==> src/rtl/dfi_phy_responder.sv <==
// PHY-side DFI stand-in: init handshake, fixed-latency read return, ctrlupd ack and periodic phyupd.
// Read valid/data follow a sampled rddata_en by RDLAT cycles; no backpressure, one burst accepted per cycle.
module dfi_phy_responder #(
  parameter int DATA_W        = 128,
  parameter int RDLAT         = 8,
  parameter int INIT_CYCLES   = 64,
  parameter int CTRLUPD_DLY   = 4,
  parameter int PHYUPD_PERIOD = 1024
) (
  input  logic                dfi_clk,
  input  logic                reset_n,
  input  logic                dfi_reset_n_p0,
  input  logic                dfi_init_start,
  output logic                dfi_init_complete,
  input  logic [3:0]          dfi_rddata_en,
  output logic [4*DATA_W-1:0] dfi_rddata,
  output logic [3:0]          dfi_rddata_valid,
  input  logic                dfi_ctrlupd_req,
  output logic                dfi_ctrlupd_ack,
  output logic                dfi_phyupd_req,
  output logic [1:0]          dfi_phyupd_type,
  input  logic                dfi_phyupd_ack,
  output logic                rd_err
);

  localparam int TW     = (INIT_CYCLES > 1) ? $clog2(INIT_CYCLES) : 1;
  localparam int CW     = (CTRLUPD_DLY > 1) ? $clog2(CTRLUPD_DLY) : 1;
  localparam int PW     = (PHYUPD_PERIOD > 1) ? $clog2(PHYUPD_PERIOD) : 1;
  localparam int PER_M1 = (PHYUPD_PERIOD > 0) ? PHYUPD_PERIOD - 1 : 0;

  localparam logic [TW-1:0] TRAIN_LAST = TW'(INIT_CYCLES - 1);
  localparam logic [CW-1:0] CTL_LAST   = CW'(CTRLUPD_DLY - 1);
  localparam logic [PW-1:0] PER_LAST   = PW'(PER_M1);

  typedef enum logic [1:0] {ST_RST, ST_WAIT, ST_TRAIN, ST_DONE} state_t;

  state_t          state, state_nxt;
  logic [TW-1:0]   train_cnt, train_cnt_nxt;
  logic            complete_nxt;

  logic [3:0]          rd_pipe [RDLAT];
  logic [3:0]          rd_accept;
  logic [3:0]          pipe_out;
  logic [7:0]          base;
  logic [7:0]          word_byte;
  logic [4*DATA_W-1:0] rddata_nxt;

  logic            upd_en;
  logic [CW-1:0]   ctl_cnt, ctl_cnt_nxt;
  logic            ctl_ack_nxt;
  logic [PW-1:0]   phy_cnt, phy_cnt_nxt;
  logic            phy_pend, phy_pend_nxt;
  logic            phy_req_nxt;

  assign dfi_phyupd_type = 2'b00;

  // ---------------- init FSM ----------------
  always_ff @(posedge dfi_clk or negedge reset_n) begin
    if (!reset_n) begin
      state             <= ST_RST;
      train_cnt         <= '0;
      dfi_init_complete <= 1'b0;
    end else begin
      state             <= state_nxt;
      train_cnt         <= train_cnt_nxt;
      dfi_init_complete <= complete_nxt;
    end
  end

  always_comb begin
    state_nxt     = state;
    train_cnt_nxt = train_cnt;
    if (!dfi_reset_n_p0) begin
      state_nxt     = ST_RST;
      train_cnt_nxt = '0;
    end else begin
      case (state)
        ST_RST:   state_nxt = ST_WAIT;
        ST_WAIT: begin
          if (dfi_init_start) begin
            state_nxt     = ST_TRAIN;
            train_cnt_nxt = '0;
          end
        end
        ST_TRAIN: begin
          if (!dfi_init_start) begin
            state_nxt     = ST_WAIT;
            train_cnt_nxt = '0;
          end else if (train_cnt == TRAIN_LAST) begin
            state_nxt     = ST_DONE;
            train_cnt_nxt = '0;
          end else begin
            train_cnt_nxt = train_cnt + 1'b1;
          end
        end
        ST_DONE:  state_nxt = ST_DONE;
        default:  state_nxt = ST_RST;
      endcase
    end
    // complete is a registered view of DONE, dropped on the same edge the DRAM reset is seen
    complete_nxt = (state == ST_DONE) && dfi_reset_n_p0;
  end

  // ---------------- read path ----------------
  assign rd_accept = dfi_rddata_en & {4{dfi_init_complete}};
  assign pipe_out  = rd_pipe[RDLAT-1];

  always_comb begin
    rddata_nxt = '0;
    word_byte  = '0;
    for (int i = 0; i < 4; i++) begin
      word_byte = base + 8'(i);
      if (pipe_out[i]) rddata_nxt[i*DATA_W +: DATA_W] = {(DATA_W/8){word_byte}};
    end
  end

  always_ff @(posedge dfi_clk or negedge reset_n) begin
    if (!reset_n) begin
      for (int i = 0; i < RDLAT; i++) rd_pipe[i] <= '0;
      dfi_rddata_valid <= '0;
      dfi_rddata       <= '0;
      base             <= '0;
      rd_err           <= 1'b0;
    end else begin
      if ((|dfi_rddata_en) && !dfi_init_complete) rd_err <= 1'b1;
      if (!dfi_reset_n_p0) begin
        for (int i = 0; i < RDLAT; i++) rd_pipe[i] <= '0;
        dfi_rddata_valid <= '0;
        dfi_rddata       <= '0;
      end else begin
        rd_pipe[0] <= rd_accept;
        for (int i = 1; i < RDLAT; i++) rd_pipe[i] <= rd_pipe[i-1];
        dfi_rddata_valid <= pipe_out;
        dfi_rddata       <= rddata_nxt;
        if (|pipe_out) base <= base + 8'd4;
      end
    end
  end

  // ---------------- ctrlupd / phyupd ----------------
  assign upd_en = dfi_init_complete && dfi_reset_n_p0;

  always_comb begin
    ctl_cnt_nxt = ctl_cnt;
    ctl_ack_nxt = dfi_ctrlupd_ack;
    if (!upd_en || !dfi_ctrlupd_req) begin
      ctl_cnt_nxt = '0;
      ctl_ack_nxt = 1'b0;
    end else if (!dfi_ctrlupd_ack) begin
      // a ready ack waits out an outstanding phyupd so the two never overlap
      if (ctl_cnt == CTL_LAST) begin
        if (!dfi_phyupd_req) ctl_ack_nxt = 1'b1;
      end else begin
        ctl_cnt_nxt = ctl_cnt + 1'b1;
      end
    end
  end

  always_comb begin
    phy_cnt_nxt  = phy_cnt;
    phy_pend_nxt = phy_pend;
    phy_req_nxt  = dfi_phyupd_req;
    if (!upd_en || (PHYUPD_PERIOD == 0)) begin
      phy_cnt_nxt  = '0;
      phy_pend_nxt = 1'b0;
      phy_req_nxt  = 1'b0;
    end else begin
      if (dfi_phyupd_req) begin
        if (dfi_phyupd_ack) phy_req_nxt = 1'b0;
      end else if (!phy_pend) begin
        if (phy_cnt == PER_LAST) begin
          phy_cnt_nxt  = '0;
          phy_pend_nxt = 1'b1;
        end else begin
          phy_cnt_nxt = phy_cnt + 1'b1;
        end
      end
      if (phy_pend_nxt && !ctl_ack_nxt) begin
        phy_req_nxt  = 1'b1;
        phy_pend_nxt = 1'b0;
      end
    end
  end

  always_ff @(posedge dfi_clk or negedge reset_n) begin
    if (!reset_n) begin
      ctl_cnt         <= '0;
      dfi_ctrlupd_ack <= 1'b0;
      phy_cnt         <= '0;
      phy_pend        <= 1'b0;
      dfi_phyupd_req  <= 1'b0;
    end else begin
      ctl_cnt         <= ctl_cnt_nxt;
      dfi_ctrlupd_ack <= ctl_ack_nxt;
      phy_cnt         <= phy_cnt_nxt;
      phy_pend        <= phy_pend_nxt;
      dfi_phyupd_req  <= phy_req_nxt;
    end
  end

endmodule

==> config.mk <==
export PLATFORM = asap7
export DESIGN_NAME = dfi_phy_responder
export DESIGN_NICKNAME = d
export VERILOG_FILES = /design/src/rtl/dfi_phy_responder.sv
export SDC_FILE = /design/constraint.sdc
export NUM_CORES = 1
export LEC_CHECK = 0
export BUFFER_PORTS_ARGS = -buffer_cell BUFx2_ASAP7_75t_R
export CAP_MARGIN = 30
export CORE_AREA = 1 1 17.3 17.5
export CORNER = TC
export CTS_BUF_LIST = BUFx8_ASAP7_75t_R
export CTS_CLUSTER_DIAMETER = 25
export DETAILED_ROUTE_END_ITERATION = 10
export DIE_AREA = 0 0 18.3 18.5
export PLACE_DENSITY = 0.66
export SETUP_SLACK_MARGIN = 2.0
export SLEW_MARGIN = 10
export SYNTH_ARGS = -nofsm -noshare
export SYNTH_HDL_FRONTEND = slang
export SYNTH_SLANG_ARGS = --single-unit
==> constraint.sdc <==
# times in ps, capacitances in fF
create_clock -name dfi_clk -period 370 [get_ports dfi_clk]
set_clock_uncertainty 20 [all_clocks]
set_input_delay 74 -clock dfi_clk [delete_from_list [all_inputs] [get_ports dfi_clk]]
set_output_delay 74 -clock dfi_clk [all_outputs]
set_load 5 [all_outputs]
==> impl_results.rst, run 1 <==
.. list-table::
   :header-rows: 1

   * - Metric
     - Value
   * - Pre-CTS worst setup slack
     - between 60 and 70 ps
   * - Clock tree from TritonCTS
     - done
   * - Number of instances in the synthesized netlist
     - about 800
   * - Cts bufs inserted
     - 9
   * - Die Ht
     - around 19 µm
   * - Worst vdd rail ir drop
     - ~1900 µV
   * - Slack of the critical path
     - 49.6 ps
   * - Achievable frequency
     - between 3 and 4 GHz
   * - Iteration count of the initial detailed-routing pass
     - 2
   * - Core Box Area
     - around 260 µm²
   * - Total cell area at the placement stage
     - roughly 96 µm²
   * - Seq/Total Area, Yosys
     - roughly 39%
   * - Worst-Margin Slew
     - roughly 130 ps
   * - Critical Path AT
     - between 200 and 250 ps
   * - Crit Path Class
     - flop to output pin
   * - Antenna-violating nets left
     - 0
   * - Pin count of the biggest net entering global routing
     - 55
   * - Count of unresolved DRC violations after routing
     - 0
   * - Post-detailed-routing wire length
     - about 2000 µm
   * - Number of gates given a new drive strength after cts
     - 0
   * - Crit path launch type
     - flop
   * - Starting Density
     - roughly 34%
   * - Number of warning messages in the yosys log
     - 1
   * - Vias in the first global route
     - 5244
   * - Final Non-Filler Cells
     - around 1.1k
   * - Vias after detailed routing
     - about 5.8k
   * - Critical-path maximum fanout
     - 16
   * - Total global routing track utilization
     - about 6.6%
   * - Number of hold buffers added after cts
     - 0
   * - Wire length per cell after detailed routing
     - approximately 1.9 µm
   * - Slack of the worst reg-to-reg path
     - a little over 80 ps
   * - Netlist area before placement
     - a little under 90 µm²
   * - Fraction of the cycle the final worst path needs
     - between 80 and 90%
   * - Finished Cell Area
     - 98.4 µm²
   * - Sinks on Clock Net
     - 91
   * - CP Data Required Time
     - between 200 and 300 ps
   * - Buffers on Ports
     - approximately 470
   * - Placed Cells incl. Taps
     - approximately 1.0k
   * - Crit path capture type
     - output pin
   * - Status
     - complete, no violations
   * - Shortest clock period the worst path allows after layout
     - between 300 and 400 ps
   * - Worst rel slew slack
     - about three fifths
   * - Clock slew at the register clock pins of the worst setup and hold paths
     - 18 ps
   * - Worst hold slack after final layout
     - 10.5 ps
   * - Most frequent cells in the layout
     - BUFx2_ASAP7_75t_R (464), DFFASRHQNx1_ASAP7_75t_R (91), TIEHIx1_ASAP7_75t_R (91)
   * - Count of endpoints failing setup in the final report
     - 0
   * - Area enclosed by the die boundary
     - ~340 µm²
   * - Flip-flop and latch count after synthesis
     - 91
   * - Layout filler cell count
     - between 1k and 1.5k
   * - M2 layer wirelength in the final routing
     - approximately 700 µm
   * - Nets@finish
     - ~940
   * - Number of DRC markers in iteration 0
     - about 130
   * - Congestion Overflow GR
     - 0
   * - Number of primary I/O pins
     - around 530
   * - Count of unique library cells instantiated by Yosys
     - 27
   * - H-Tree Level Count
     - 3
   * - Class of the worst hold path
     - primary input to async pin
   * - Global placement routability congestion
     - approximately 0.55
   * - Fin. max-slew vios
     - 0
   * - Area growth from synthesis to layout
     - 11.1%
   * - Ratio of cells with drive above 1 in the final layout
     - ~55%
   * - Antenna diodes
     - 0
   * - # Max-Cap Violations
     - 0
   * - Reported leakage power
     - about 94 nW
   * - Horiz. Die Dim
     - around 18 µm
   * - Power density over the cells
     - 4360 mW/mm²
   * - Post-CTS setup buffers
     - 0
   * - Detailed-routed wire length on M4
     - 288 µm
   * - Most common cell after layout, fill and taps aside
     - BUFx2_ASAP7_75t_R
   * - Wire length of the first global-routing pass
     - 2850 µm
   * - Clock Latency Late Sink
     - 55 ps
   * - Root buffer cell
     - BUFx8_ASAP7_75t_R
   * - Setup repair after global routing missed its margin
     - false
   * - Vias per cell
     - about 5.5
   * - Synth Area per Inst
     - roughly 0.11 µm²
   * - Number of hold violations in the final report
     - 0
   * - M3 WL
     - ~830 µm
   * - Number of buffers on the longest clock path
     - 2
   * - Placed wire-length estimate
     - 1680 µm
   * - Rows
     - 60
   * - Total negative slack
     - 0 ps
[synth_stat cells, drive strengths merged]
| cell | n | area, µm² |
|---|---|---|
| AO22 | 4 | 0.525 |
| AO221 | 1 | 0.146 |
| AND3 | 17 | 1.49 |
| TIELO | 1 | 0.0437 |
| OR2 | 8 | 0.700 |
| AND2 | 10 | 0.933 |
| OAI21 | 6 | 0.700 |
| DFFASRHQN | 91 | 34.5 |
| AND4 | 3 | 0.306 |
| NAND2 | 7 | 0.612 |
| OAI22 | 1 | 0.146 |
| BUF | 506 | 36.9 |
| OR3 | 9 | 0.787 |
| OR4 | 7 | 0.714 |
| MAJ | 1 | 0.131 |
| AOI21 | 1 | 0.117 |
| AO21 | 6 | 0.525 |
| OR5 | 5 | 0.583 |
| NOR2 | 53 | 4.64 |
| AND5 | 1 | 0.117 |
| TIEHI | 1 | 0.0437 |
| OA21 | 3 | 0.306 |
| AOI22 | 1 | 0.146 |
| AOI211 | 1 | 0.175 |
| XOR2 | 7 | 1.12 |
| INV | 50 | 2.19 |
[kinds of logic after synthesis]
logic type,count (synthesis),share of synthesized area (%)
buffers and inverters,556,44.1
other,2,0.0988
xor gates and xnor gates,7,1.27
AOI/OAI and AO/OA,24,3.14
adders and majority gates,1,0.148
DFF,91,38.9
and+or+nand+nor,120,12.3
[critical path, cell delays in order, from the launching register on]
cell	delay (ps)
DFFASRHQNx1_ASAP7_75t_R	57
INVx1_ASAP7_75t_R	57
BUFx2_ASAP7_75t_R	49
[path summary, 6_finish.rpt]
check                             endpoint  depth (start not counted)              from
hold reg to reg                rd_pipe[22]                          1       rd_pipe[26]
hold / removal                    state[0]                          1           reset_n
setup reg to reg                phy_cnt[8]                          4        phy_cnt[0]
setup / recovery           dfi_rddata[490]                          2   dfi_rddata[506]
max in group asynchronous  dfi_rddata[125]                          2           reset_n
min in group dfi_clk           rd_pipe[30]                          2  dfi_rddata_en[2]
[per-layer routing]
| metal | vias to the layer above | track usage [%] | part of all wire [%] |
|---|---|---|---|
| M3 | 636 | 11.4 | 41 |
| M1 | 2045 | - | - |
| M4 | 301 | 3.87 | 14 |
| M7 | - | 0 | 0 |
| M2 | 2837 | 13.7 | 35 |
| M6 | 0 | 0 | 0 |
| M5 | 0 | 4.06 | 10 |
[final cells by class]
| class | instances | area (µm²) | share of cell area [%] |
|---|---|---|---|
| tap | 120 | 3.50 | 3.56 |
| multi-input combinational | 152 | 14.9 | 15.2 |
| inverter | 50 | 2.19 | 2.22 |
| sequential | 91 | 34.5 | 35.1 |
| tie | 157 | 6.87 | 6.98 |
| timing repair buffer | 468 | 34.4 | 34.9 |
| clock buffer | 9 | 1.57 | 1.60 |
| clock inverter | 7 | 0.525 | 0.533 |
[where the power goes]
group          internal, W  switching, W  total [W]
Clock            0.0000904      0.000103   0.000193
Combinational   0.00000958     0.0000431  0.0000527
Sequential        0.000171     0.0000122   0.000184
Total             0.000271      0.000158   0.000429
[sequential cells by signal (all words and copies together), names as in the netlist]
name and flops:
rd_pipe 28, dfi_rddata 26, phy_cnt 10, base 6, train_cnt 6, pipe_out 4
ctl_cnt 2, dfi_rddata_valid 2, state 2, dfi_ctrlupd_ack 1, dfi_init_complete 1, dfi_phyupd_req 1
phy_pend 1, rd_err 1
[metrics by stage]
step / util [%] / power, W
2_1_floorplan: - / 0.000245
3_3_place_gp: 36.6 / 0.000240
3_5_place_dp: 36.6 / 0.000240
4_1_cts: 37.4 / 0.000432
5_1_grt: 37.4 / 0.000445
6_report: 37.4 / 0.000429
Power figures use the tool's default switching activity.
==> run 2: changes to the inputs <==
CORE_AREA = 1.5 1.5 16.9 17.1   (was 1 1 17.3 17.5)
DIE_AREA = 0 0 18.4 18.6   (was 0 0 18.3 18.5)
PLACE_DENSITY = 0.73   (was 0.66)
==> run 2 against run 1 <==
Net effect:
- sequential share of layout area about the same
- worst hold slack got worse by 5.6 ps
- die area increased by 1.1%
- global-route usage increased by 1.0 points
- sequential cell count unchanged
- register-to-register slack about the same
- routed wire length increased by 16%
- cell area decreased by 0.10%
- critical path type unchanged
- critical endpoint is now dfi_rddata[425]
==> impl_results.rst, run 2 (synthesis results as in run 1) <==
.. list-table::
   :header-rows: 1

   * - Metric
     - Value
   * - Status
     - complete, no violations
   * - Fraction of the cycle the final worst path needs
     - 89.4% (+2.8 points)
   * - Share of total power in the clock network
     - 45.9% (+0.9 points)
   * - Number of buffers on the longest clock path
     - 2 (unchanged)
   * - Buffers on Ports
     - 465 (unchanged)
   * - CP Data Required Time
     - 276 ps (about the same)
   * - Most common cell after layout, fill and taps aside
     - BUFx2_ASAP7_75t_R
   * - Rows
     - 57 (-5.0%)
   * - Antenna diodes
     - 0 (unchanged)
   * - Ratio of cells with drive above 1 in the final layout
     - 54.9% (unchanged)
   * - FF-to-FF End
     - phy_cnt[8]
   * - Worst reg2reg startpoint
     - phy_cnt[0]
   * - Crit-path max cell delay
     - 57 ps (about the same)
   * - Number of gates given a new drive strength after cts
     - 0 (unchanged)
   * - Vias after detailed routing
     - 5961 (+2.4%)
   * - Core Box Area
     - 236 µm² (-10%)
   * - Fraction of power spent switching nets
     - 36.0% (-0.86 points)
   * - Count of unresolved DRC violations after routing
     - 0 (unchanged)
   * - Worst path bufs/invs
     - 3 (+1)
   * - Wire length per cell after detailed routing
     - 2.23 µm (+16%)
   * - Post-CTS setup buffers
     - 0 (unchanged)
   * - Achievable frequency
     - 3.02 GHz (-3.1%)
   * - P_sw
     - 0.000157 W (-0.77%)
   * - Die Ht
     - 18.6 µm (+0.54%)
   * - Power density over the cells
     - 4440 mW/mm² (+1.7%)
   * - Horiz. Die Dim
     - 18.4 µm (+0.55%)
   * - Slack of the critical path
     - 39.3 ps (-10.2 ps)
   * - Number of cells traversed by the worst register-to-register path
     - 4 (unchanged)
   * - Slack of the worst reg-to-reg path
     - 82 ps (about the same)
   * - Congestion Overflow GR
     - 0 (unchanged)
   * - Antenna-violating nets left
     - 0 (unchanged)
   * - Sinks on Clock Net
     - 91 (unchanged)
   * - Design internal power
     - 0.000279 W (+3.0%)
   * - Final Non-Filler Cells
     - 1048 (-0.57%)
   * - Placed wire-length estimate
     - 2000 µm (+19%)
   * - Area enclosed by the die boundary
     - 342 µm² (+1.1%)
   * - PnR Total Power
     - 0.000436 W (+1.6%)
   * - Critical Path AT
     - 237 ps (+10 ps)
   * - Placed Cells incl. Taps
     - 1032 (-0.58%)
   * - Top cell family by delay on the critical path
     - buffers and inverters
   * - Reported leakage power
     - 94.3 nW (+0.12%)
   * - Cts bufs inserted
     - 9 (unchanged)
   * - Clock slew at the register clock pins of the worst setup and hold paths
     - 20 ps (+2 ps)
   * - Post-detailed-routing wire length
     - 2340 µm (+16%)
   * - Worst rel slew slack
     - 56.5% (-3.8 points)
   * - Class of the worst hold path
     - primary input to async pin
   * - Count of endpoints failing setup in the final report
     - 0 (unchanged)
   * - # Max-Cap Violations
     - 0 (unchanged)
   * - Clock Latency Late Sink
     - 55 ps (about the same)
   * - Setup repair after global routing missed its margin
     - false
   * - H-Tree Level Count
     - 3 (unchanged)
   * - Vias in the first global route
     - 5221 (-0.44%)
   * - Clock tree from TritonCTS
     - done
   * - Crit path capture type
     - output pin
   * - Number of hold violations in the final report
     - 0 (unchanged)
   * - Root buffer cell
     - BUFx8_ASAP7_75t_R
   * - Nets@finish
     - 939 (unchanged)
   * - Sequential share of power
     - 42.1% (-0.6 points)
   * - Total negative slack
     - 0 ps (unchanged)
   * - Number of flip-flops in the largest register
     - 28 (unchanged)
   * - Top flop regs
     - rd_pipe: 28 flops, dfi_rddata: 26 flops, phy_cnt: 10 flops
   * - Logic pwr share
     - 12.1% (-0.2 points)
   * - Pre-CTS worst setup slack
     - 65.9 ps (-1.74 ps)
   * - Worst-Margin Slew
     - 139 ps (+12.2 ps)
   * - Crit Path Class
     - flop to output pin
   * - Vias per cell
     - 5.69 (+3.0%)
   * - Largest register by flop count
     - rd_pipe
   * - List of cells traversed by the critical path
     - INVx1 > BUFx3 > BUFx2
   * - Total global routing track utilization
     - 7.60% (+1.0 points)
   * - Area growth from synthesis to layout
     - 11.0%
   * - Pin count of the biggest net entering global routing
     - 64 (+16%)
   * - Most frequent cells in the layout
     - BUFx2_ASAP7_75t_R (464), DFFASRHQNx1_ASAP7_75t_R (91), TIEHIx1_ASAP7_75t_R (91)
   * - Iteration count of the initial detailed-routing pass
     - 4 (+2)
   * - Wire length of the first global-routing pass
     - 3280 µm (+15%)
   * - Highest-delay cell along the critical path
     - DFFASRHQNx1_ASAP7_75t_R
   * - Global placement routability congestion
     - 0.544 (-0.57%)
   * - Number of primary I/O pins
     - 532 (unchanged)
   * - Crit path launch type
     - flop
   * - Starting Density
     - 37.5% (+3.9 points)
   * - Number of hold buffers added after cts
     - 0 (unchanged)
   * - Number of DRC markers in iteration 0
     - 173 (+31%)
   * - Fin. max-slew vios
     - 0 (unchanged)
   * - Critical-path maximum fanout
     - 28 (+12)
   * - Shortest clock period the worst path allows after layout
     - 331 ps (+10.2 ps)
   * - Worst vdd rail ir drop
     - 2180 µV (+15%)
## run 2: changes by cell type in the layout (fill, tap and decap cells not counted), sizes merged
cell / change
INV: -1
BUF: +1
## run 2: per-stage QoR
| stage | area [µm²] | util (%) | hold WS (ps) |
|---|---|---|---|
| floorplan | 95.4 | - | 29.4 |
| global placement | 96.1 | 40.7 | 29.5 |
| detailed placement | 96.1 | 40.7 | 29.9 |
| CTS | 98.3 | 41.7 | 6.34 |
| global route | 98.3 | 41.7 | 4.19 |
| finish | 98.3 | 41.7 | 4.93 |
## run 2: cell type report
| type | instances | area, µm² |
|---|---|---|
| Tie cell | 157 | 6.87 |
| Multi-Input combinational cell | 152 | 14.9 |
| Sequential cell | 91 | 34.5 |
| Timing Repair Buffer | 468 | 34.3 |
| Clock buffer | 10 | 1.75 |
| Tap cell | 114 | 3.32 |
| Inverter | 50 | 2.19 |
| Fill cell | 1157 | 138 |
| Clock inverter | 6 | 0.481 |
## run 2: power groups by stage
stage          logic [W]  clock network, W  registers (W)
2_1_floorplan  0.0000676                 0       0.000177
3_3_place_gp   0.0000513                 0       0.000188
3_5_place_dp   0.0000515                 0       0.000188
4_1_cts        0.0000516          0.000204       0.000184
5_1_grt        0.0000557          0.000214       0.000184
6_report       0.0000526          0.000200       0.000183
## run 2: routing by layer
metal / up-vias / track usage [%] / wire (µm)
M1: 2045 / - / -
M2: 2962 / 15.7 / 807
M3: 638 / 14.2 / 1020
M4: 314 / 4.32 / 297
M5: 2 / 3.37 / 211
M6: 0 / 0.0356 / 1
M7: - / 0 / 0
## run 2: worst max-delay path by stage
stage,startpoint,end,cells after the start
after floorplan,dfi_rddata[505],dfi_rddata[385],2
after CTS,dfi_rddata[505],dfi_rddata[465],3
after detailed placement,dfi_reset_n_p0,dfi_phyupd_req,6
after global routing,dfi_rddata[505],dfi_rddata[480],3
after global placement,dfi_reset_n_p0,dfi_phyupd_req,6
final,dfi_rddata[505],dfi_rddata[425],3
